### src/rtl/cpu_pkg.sv
// Shared CPU back-end types: tag and data widths, reservation-station entry layout.
package cpu_pkg;

   localparam int unsigned TAG_W  = 6;
   localparam int unsigned DATA_W = 32;
   localparam int unsigned FUNC_W = 4;

   localparam logic [TAG_W-1:0] NO_TAG = '0;

   typedef struct packed {
      logic              busy;
      logic [FUNC_W-1:0] func;
      logic [TAG_W-1:0]  rd_tag;
      logic [TAG_W-1:0]  src1_tag;
      logic [DATA_W-1:0] src1_data;
      logic [TAG_W-1:0]  src2_tag;
      logic [DATA_W-1:0] src2_data;
   } iq_entry_t;

endpackage

### src/rtl/cdb_if.sv
// Common data bus: one result broadcast per cycle; tag 0 carries no result.
interface cdb_if;
   import cpu_pkg::*;

   logic              valid;
   logic [TAG_W-1:0]  tag;
   logic [DATA_W-1:0] data;

   modport source (output valid, tag, data);
   modport snoop  (input  valid, tag, data);
endinterface

### src/rtl/iq_src_snoop.sv
// One source operand's CDB compare: on a tag hit, take the broadcast data and mark it valid.
module iq_src_snoop
   import cpu_pkg::*;
(
   input  logic              cdb_valid_i,
   input  logic [TAG_W-1:0]  cdb_tag_i,
   input  logic [DATA_W-1:0] cdb_data_i,
   input  logic [TAG_W-1:0]  tag_i,
   input  logic [DATA_W-1:0] data_i,
   output logic [TAG_W-1:0]  tag_o,
   output logic [DATA_W-1:0] data_o
);

   logic hit;

   // Tag 0 never matches, so idle broadcasts and already-valid operands are left alone.
   assign hit    = cdb_valid_i && (cdb_tag_i != NO_TAG) && (tag_i == cdb_tag_i);
   assign tag_o  = hit ? NO_TAG : tag_i;
   assign data_o = hit ? cdb_data_i : data_i;

endmodule

### src/rtl/int_issue_queue.sv
// Integer reservation-station queue: collapsing, oldest-ready-first select, CDB wakeup
// with same-cycle dispatch bypass.
module int_issue_queue #(
   parameter int unsigned DEPTH = 4,
   parameter int unsigned TAG_W = 6
) (
   input  logic             clk,
   input  logic             rst,
   input  logic             flush,
   input  logic             disp_valid,
   input  logic [3:0]       disp_func,
   input  logic [31:0]      disp_rs1_data,
   input  logic [31:0]      disp_rs2_data,
   input  logic [TAG_W-1:0] disp_rs1_tag,
   input  logic [TAG_W-1:0] disp_rs2_tag,
   input  logic [TAG_W-1:0] disp_rd_tag,
   output logic             queue_full,
   cdb_if.snoop             cdb,
   output logic             int_ready,
   output logic [3:0]       int_func,
   output logic [31:0]      int_rs1,
   output logic [31:0]      int_rs2,
   output logic [TAG_W-1:0] int_tag,
   input  logic             int_done
);

   import cpu_pkg::*;

   localparam int unsigned IDX_W = (DEPTH > 1) ? $clog2(DEPTH) : 1;

   iq_entry_t         ent_q [DEPTH];
   iq_entry_t         ent_d [DEPTH];
   iq_entry_t         woke  [DEPTH];
   iq_entry_t         disp_ent;
   iq_entry_t         sel_ent;

   logic [TAG_W-1:0]  w1_tag  [DEPTH];
   logic [DATA_W-1:0] w1_data [DEPTH];
   logic [TAG_W-1:0]  w2_tag  [DEPTH];
   logic [DATA_W-1:0] w2_data [DEPTH];
   logic [TAG_W-1:0]  d1_tag;
   logic [DATA_W-1:0] d1_data;
   logic [TAG_W-1:0]  d2_tag;
   logic [DATA_W-1:0] d2_data;

   logic [DEPTH-1:0]  busy_vec;
   logic [DEPTH-1:0]  rdy_vec;
   logic              sel_vld;
   logic [IDX_W-1:0]  sel_idx;
   logic              issue;
   logic              disp_fire;
   logic              disp_placed;

   // Per-entry wakeup of both sources from the live CDB broadcast.
   for (genvar g = 0; g < DEPTH; g++) begin : g_snoop
      iq_src_snoop u_src1 (
         .cdb_valid_i (cdb.valid),
         .cdb_tag_i   (cdb.tag),
         .cdb_data_i  (cdb.data),
         .tag_i       (ent_q[g].src1_tag),
         .data_i      (ent_q[g].src1_data),
         .tag_o       (w1_tag[g]),
         .data_o      (w1_data[g])
      );
      iq_src_snoop u_src2 (
         .cdb_valid_i (cdb.valid),
         .cdb_tag_i   (cdb.tag),
         .cdb_data_i  (cdb.data),
         .tag_i       (ent_q[g].src2_tag),
         .data_i      (ent_q[g].src2_data),
         .tag_o       (w2_tag[g]),
         .data_o      (w2_data[g])
      );
   end

   iq_src_snoop u_disp_src1 (
      .cdb_valid_i (cdb.valid),
      .cdb_tag_i   (cdb.tag),
      .cdb_data_i  (cdb.data),
      .tag_i       (disp_rs1_tag),
      .data_i      (disp_rs1_data),
      .tag_o       (d1_tag),
      .data_o      (d1_data)
   );

   iq_src_snoop u_disp_src2 (
      .cdb_valid_i (cdb.valid),
      .cdb_tag_i   (cdb.tag),
      .cdb_data_i  (cdb.data),
      .tag_i       (disp_rs2_tag),
      .data_i      (disp_rs2_data),
      .tag_o       (d2_tag),
      .data_o      (d2_data)
   );

   always_comb begin
      for (int i = 0; i < DEPTH; i++) begin
         woke[i]           = ent_q[i];
         woke[i].src1_tag  = w1_tag[i];
         woke[i].src1_data = w1_data[i];
         woke[i].src2_tag  = w2_tag[i];
         woke[i].src2_data = w2_data[i];
         busy_vec[i]       = ent_q[i].busy;
         rdy_vec[i]        = ent_q[i].busy && (ent_q[i].src1_tag == NO_TAG)
                                           && (ent_q[i].src2_tag == NO_TAG);
      end
   end

   always_comb begin
      disp_ent           = '0;
      disp_ent.busy      = 1'b1;
      disp_ent.func      = disp_func;
      disp_ent.rd_tag    = disp_rd_tag;
      disp_ent.src1_tag  = d1_tag;
      disp_ent.src1_data = d1_data;
      disp_ent.src2_tag  = d2_tag;
      disp_ent.src2_data = d2_data;
   end

   // Oldest-ready select: scanning from the top leaves the lowest ready index.
   always_comb begin
      sel_vld = 1'b0;
      sel_idx = '0;
      sel_ent = '0;
      for (int i = DEPTH - 1; i >= 0; i--) begin
         if (rdy_vec[i]) begin
            sel_vld = 1'b1;
            sel_idx = IDX_W'(i);
            sel_ent = ent_q[i];
         end
      end
   end

   assign int_ready  = sel_vld;
   assign int_func   = sel_ent.func;
   assign int_rs1    = sel_ent.src1_data;
   assign int_rs2    = sel_ent.src2_data;
   assign int_tag    = sel_ent.rd_tag;
   assign queue_full = &busy_vec;

   assign issue     = sel_vld && int_done;
   assign disp_fire = disp_valid && !queue_full;

   // Next state: wakeup, then collapse over the issued slot, then append dispatch; flush overrides.
   always_comb begin
      disp_placed = 1'b0;
      for (int i = 0; i < DEPTH; i++) begin
         ent_d[i] = woke[i];
      end

      if (issue) begin
         for (int i = 0; i < DEPTH - 1; i++) begin
            if (IDX_W'(i) >= sel_idx) begin
               ent_d[i] = woke[i+1];
            end
         end
         ent_d[DEPTH-1] = '0;
      end

      if (disp_fire) begin
         for (int i = 0; i < DEPTH; i++) begin
            if (!disp_placed && !ent_d[i].busy) begin
               ent_d[i]    = disp_ent;
               disp_placed = 1'b1;
            end
         end
      end

      if (flush) begin
         for (int i = 0; i < DEPTH; i++) begin
            ent_d[i] = '0;
         end
      end
   end

   always_ff @(posedge clk or negedge rst) begin
      if (!rst) begin
         for (int i = 0; i < DEPTH; i++) begin
            ent_q[i] <= '0;
         end
      end else begin
         for (int i = 0; i < DEPTH; i++) begin
            ent_q[i] <= ent_d[i];
         end
      end
   end

endmodule

### src/flat_wrapper.sv
// flat-port wrapper written by rule: the top's interface ports become plain ports
module int_issue_queue_flat import cpu_pkg::*;
#(
   parameter int unsigned DEPTH = 4,
   parameter int unsigned TAG_W = 6
)
  (clk, rst, flush, disp_valid, disp_func, disp_rs1_data, disp_rs2_data, disp_rs1_tag, disp_rs2_tag, disp_rd_tag, queue_full, int_ready, int_func, int_rs1, int_rs2, int_tag, int_done, cdb_valid, cdb_tag, cdb_data);
  cdb_if cdb_i ();
  input  logic clk;
  input  logic rst;
  input  logic flush;
  input  logic disp_valid;
  input  logic [3:0] disp_func;
  input  logic [31:0] disp_rs1_data;
  input  logic [31:0] disp_rs2_data;
  input  logic [TAG_W-1:0] disp_rs1_tag;
  input  logic [TAG_W-1:0] disp_rs2_tag;
  input  logic [TAG_W-1:0] disp_rd_tag;
  output logic queue_full;
  output logic int_ready;
  output logic [3:0] int_func;
  output logic [31:0] int_rs1;
  output logic [31:0] int_rs2;
  output logic [TAG_W-1:0] int_tag;
  input  logic int_done;
  input wire logic [$bits(cdb_i.valid)-1:0] cdb_valid;
  input wire logic [$bits(cdb_i.tag)-1:0] cdb_tag;
  input wire logic [$bits(cdb_i.data)-1:0] cdb_data;
  assign cdb_i.valid = cdb_valid;
  assign cdb_i.tag = cdb_tag;
  assign cdb_i.data = cdb_data;
  int_issue_queue #(.DEPTH(DEPTH), .TAG_W(TAG_W)) u_core (.clk(clk), .rst(rst), .flush(flush), .disp_valid(disp_valid), .disp_func(disp_func), .disp_rs1_data(disp_rs1_data), .disp_rs2_data(disp_rs2_data), .disp_rs1_tag(disp_rs1_tag), .disp_rs2_tag(disp_rs2_tag), .disp_rd_tag(disp_rd_tag), .queue_full(queue_full), .cdb(cdb_i), .int_ready(int_ready), .int_func(int_func), .int_rs1(int_rs1), .int_rs2(int_rs2), .int_tag(int_tag), .int_done(int_done));
endmodule
### config.mk
export PLATFORM = ihp-sg13g2
export DESIGN_NAME = int_issue_queue_flat
export DESIGN_NICKNAME = d
export VERILOG_FILES = /design/src/rtl/cpu_pkg.sv /design/src/rtl/cdb_if.sv /design/src/rtl/iq_src_snoop.sv /design/src/rtl/int_issue_queue.sv /design/src/flat_wrapper.sv
export SDC_FILE = /design/constraint.sdc
export NUM_CORES = 1
export LEC_CHECK = 0
export ABC_AREA = 1
export BUFFER_PORTS_ARGS = -buffer_cell sg13g2_buf_2
export CORE_MARGIN = 20
export CORE_UTILIZATION = 50
export DETAILED_ROUTE_END_ITERATION = 7
export PLACE_DENSITY_LB_ADDON = 0.25
export SKIP_CTS_REPAIR_TIMING = 1
export SYNTH_ARGS = -nofsm -noshare
export SYNTH_HDL_FRONTEND = slang
export SYNTH_HIERARCHICAL = 1
export SYNTH_SLANG_ARGS = --single-unit
### constraint.sdc
create_clock -name clk -period 1.65 [get_ports clk]
set_input_delay 0.33 -clock clk [delete_from_list [all_inputs] [get_ports clk]]
set_output_delay 0.33 -clock clk [all_outputs]
set_load 0.01 [all_outputs]
## Yosys cells after proc, flatten, opt, wreduce, memory -nomap -nowiden

Cells that the tools add are included.

- Magnitude comparators: 3
- $add $sub $neg: 0
- Divide/modulo/power cells: 0
- Eq/ne operators: 10
- Multipliers: 0
- Shift-type cells: 0
- Bitwise operators: 0
- Reductions and logical operators: 41
- Mux-type cells: 48

Operators by type and width:

| operator | number |
|---|---|
| 348-bit two-way mux | 3 |
| 87-bit two-way mux | 6 |
| 86-bit two-way mux | 5 |
| 32-bit two-way mux | 10 |
| 6-bit == test | 10 |
| 6-bit two-way mux | 10 |
| 6-bit logical NOT | 8 |
| 1-bit logical AND | 24 |
| 1-bit two-way mux | 10 |
| 2-bit two-way mux | 4 |
| 1-bit logical NOT | 7 |
| 6-bit nonzero test | 1 |
| 1-bit by 2-bit greater-or-equal comparator with 1-bit output (first input constant) | 2 |
| 4-bit AND reduction | 1 |
| 2-bit greater-or-equal comparator (first input constant) | 1 |

- Bits in latches: 0
- Output and inout bits: 76
- Memories kept: 0
- Input bits: 130
- Memory bits (read-only): 0
- Register bits after elaboration: 348
- RAM bits: 0

## Logic depth before layout (Yosys ltp)

- Word-level depth: 25
- Mapped depth: 17
- Gate-level depth less buffers: 14

## Cells and area by module

Netlist, hierarchy kept.

Modules (own cells, without submodules):

| module | times used | seq. area each (sq um) | area an instance (sq um) | cells an instance |
|---|---|---|---|---|
| int_issue_queue | 1 | 17048.1 | 40927.4 | 3067 |
| iq_src_snoop | 10 | 0.0 | 1143.1 | 133 |

## Worst setup path before layout

Ideal clock, no wire load.

- Kind: reg2out
- From: reg u_core.ent_q, in the netlist u_core/busy_vec[0]
- To: out int_func[0]
- Cell stages (with the launch flop): 12
- Slack: 0.218 ns
- Arrival: 1.102 ns
- Path through: dfrbpq_1 -> inv_4 -> nor2_1 -> nor2b_1 -> nand2_1 -> buf_8 -> nand2_2 -> buf_8 -> buf_2 -> buf_4 -> buf_2 -> o21ai_1

- Word-level cells in the longest chain between the ends: 3

Ends and longest elaborated chain:

| item | line | RTL |
|---|---|---|
| start: declaration | int_issue_queue.sv:31 | `iq_entry_t ent_q [DEPTH];` |
| start signal: indexed assignment | int_issue_queue.sv:183 | `ent_q[i] <= ent_d[i];` |
| 1-bit logical AND | int_issue_queue.sv:104 | `rdy_vec[i] = ent_q[i].busy && (ent_q[i].src1_tag == NO_TAG)` |
| 1-bit logical AND | int_issue_queue.sv:105 | `&& (ent_q[i].src2_tag == NO_TAG);` |
| 86-bit two-way mux | int_issue_queue.sv:126 | `if (rdy_vec[i]) begin` |
| end: declaration | flat_wrapper.sv:21 | `output logic [3:0] int_func;` |

No other way between the ends.

## Final worst setup path

- From: reg u_core/ent_q[33] in the netlist's numbering
- To: out int_rs1[9]

- Word-level cells in the longest chain between the ends: 6

Ends and longest elaborated chain:

| item | line | RTL |
|---|---|---|
| 6-bit logical NOT | int_issue_queue.sv:105 |  |
| 1-bit logical AND | int_issue_queue.sv:105 |  |
| 86-bit two-way mux (4 in series) | int_issue_queue.sv:126 |  |
| end: declaration | flat_wrapper.sv:22 | `output logic [31:0] int_rs1;` |

No other way between the ends.

==> flow_summary.ini <==
[outcome]
status = finished with violations
violations = setup timing

[final_layout]
syn2layout_area_growth_pct = 26.02
antenna_cells = 0
layout_common_cells = 1151 x nand2_1, 513 x buf_1, 498 x nand3_1, 478 x o21ai_1, 442 x nor2b_1
layout.nets = 5459
post-route-util = 0.6433
final_cells = 5332
stdcell_area_sq_mm = 0.06598
layout_commonest_cell = nand2_1
layout-drive-gt1-share = 0.2039
fillers = 5609

[grt]
grt_pass1_vias = 31050
antenna_found_initial = 0
overflow = 0
grt_pass1_wl_mm = 226.0
grt_max_degree = 9
grt_use_total = 0.1463

[power_and_ir_drop]
peakVddDrop_mv = 13.11
total_leakage_power_nw = 2741
power_frac_clock = 0.317
power_density_mw_per_mm2 = 374.1
netSwitchingPower_mw = 5.554
p_sw_frac = 0.2250
power_frac_comb = 0.188
seqPwrFrac = 0.495
p_total_mw = 24.68
intPower_mw = 19.12

[placed_design]
place_inst = 5251
io_buffers = 205
place_worst_setup_slack_ns = -0.3071
gp_congestion = 0.5335
postPlaceCellArea_sq_mm = 0.06200
dp_hpwl_mm = 122.9

[routing]
ant_nets = 0
wl_metal4_mm = 10.03
wl_metal2_mm = 72.24
wl_metal3_mm = 71.85
drc = 0
drt_pass1_iterations = 5
routedWlPerCell_um = 28.95
post_drt_via_cell_ratio = 6.157
drt-initial-drc-count = 2191
routed_wl_mm = 154.4
vias = 32830

[synth]
synth_largest_area_cell = dfrbpq_1
synth_top_area_frac = 0.3256
ys_seq_elements = 348
synth_fp_nets = 4527
syn_avg_cell_area_sq_um = 11.91
syn_area_sq_mm = 0.05236
yosys-top-cells-area = dfrbpq_1 33%, nand2_1 16%, nand3_1 8.6%
seq_area_frac_synth = 0.3256
synthCells = 4397
yosysWarningCount = 14
synth_cell_types = 27

[floorplanning]
initial_core_util = 0.5105
core_sq_mm = 0.1026
well_tap_count = 0
io_pins = 206
row_count = 84
die_w_um = 363.6
die_h_um = 363.6
die_area_sq_mm = 0.1322

[worst_setup_path]
critPathKind = reg2out
end_kind = output port
worstPathRequired_ns = 1.32
cp_max_fo = 8
cp.arrival_ns = 1.66
worstRegToRegCells = 17
start_kind = flip-flop

[sta]
fmax_mhz = 502.4
maxSlewHeadroom = 0.8290
rsz0062_at_grt = true
fin_skew_ns = 0.007641
fin_ws_ns = -0.3406
final_max_slew_viol_count = 0
whs_ns = 0.2185
worst_slew_pin_slew_ns = 0.4287
setup_violations = 96
fin_crit_ns = 1.991
setup_tns_ns = -19.75
drv_fanout = 0
hold_violations = 0
min_period_over_period = 1.206

[cts]
cts_tree = done
insertion_delay_ns = 0.29
cts_max_level = 3
clk_path_buf_depth = 3
numCtsBuffers = 53
cts-root-buf = buf_16
cts_sinks = 348
clkSlewWorstSetupHoldPaths_ns = 0.03

[run]
maxCapViolCount = 0

[worst_hold_path]
whs_path_depth = 2
worstHoldPathType = in2reg
## power by group through the flow
stage | sequential (mW) | clock [mW] | combinational, mW
2_1_floorplan | 12.2 | 0 | 2.41
3_3_place_gp | 12.3 | 0 | 4.29
3_5_place_dp | 12.3 | 0 | 4.35
4_1_cts | 12.2 | 7.78 | 4.38
5_1_grt | 12.2 | 8.08 | 5.00
6_report | 12.2 | 7.83 | 4.64
## metal layers
layer,global-route usage,part of all wire
Metal3,0.2512,0.47
Metal2,0.3374,0.47
Metal4,0.004821,0.065
Metal5,0.0001287,0.0017
## Yosys cell counts
library cell	number
nand2_1	1160
nand3_1	498
o21ai_1	478
nor2b_1	444
dfrbpq_1	348
a21oi_1	336
inv_1	273
nand2_2	181
nor2_1	179
buf_2	126
buf_1	99
buf_4	92
xor2_1	50
buf_8	43
nor2b_2	32
nand2b_1	15
nor3_1	13
nor2_2	11
buf_16	8
inv_4	3
nor4_1	2
a21oi_2	1
and2_1	1
and3_1	1
inv_2	1
nand2b_2	1
nand3b_1	1
## final timing paths
check                                    from            endpoint  slack (ns)
min reg2reg                 u_core/ent_q[255]   u_core/ent_q[342]        0.35
max reg2reg                u_core/busy_vec[0]   u_core/ent_q[148]       -0.12
min                                     flush  u_core/busy_vec[3]        0.22
min in group asynchronous                 rst    u_core/ent_q[63]        0.39
max in group asynchronous                 rst    u_core/ent_q[27]        0.61
max                          u_core/ent_q[33]          int_rs1[9]       -0.34
## registers in the layout (all words and copies together) (netlist names)
signal,count
u_core/busy_vec,4
u_core/ent_q,344
## critical path, cell delays in order (launching register included)
cell and delay, ns:
dfrbpq_2 0.20, nor4_2 0.13, buf_2 0.11, and3_1 0.14, and2_2 0.15, buf_16 0.10
buf_1 0.08, a21oi_1 0.13, o21ai_1 0.19, buf_2 0.14
## cell type report
| cell class | instances | area [sq um] | area share |
|---|---|---|---|
| Timing Repair Buffer | 1245 | 15290 | 0.2318 |
| Sequential cell | 348 | 17060 | 0.2586 |
| Multi-Input combinational cell | 3404 | 29500 | 0.4471 |
| Inverter | 277 | 1530 | 0.02318 |
| Clock inverter | 1 | 10.89 | 0.0001650 |
| Clock buffer | 57 | 2586 | 0.03919 |
## kinds of logic (layout without fill, tap and decap cells)
| family | count (synthesis) | count (layout) | share of synthesized area |
|---|---|---|---|
| compound gates | 815 | 815 | 0.1413 |
| flops | 348 | 348 | 0.3256 |
| xor+xnor | 50 | 50 | 0.01386 |
| buf+inv | 645 | 1580 | 0.1165 |
| simple gates | 2539 | 2539 | 0.4027 |
Power figures use the tool's default switching activity.
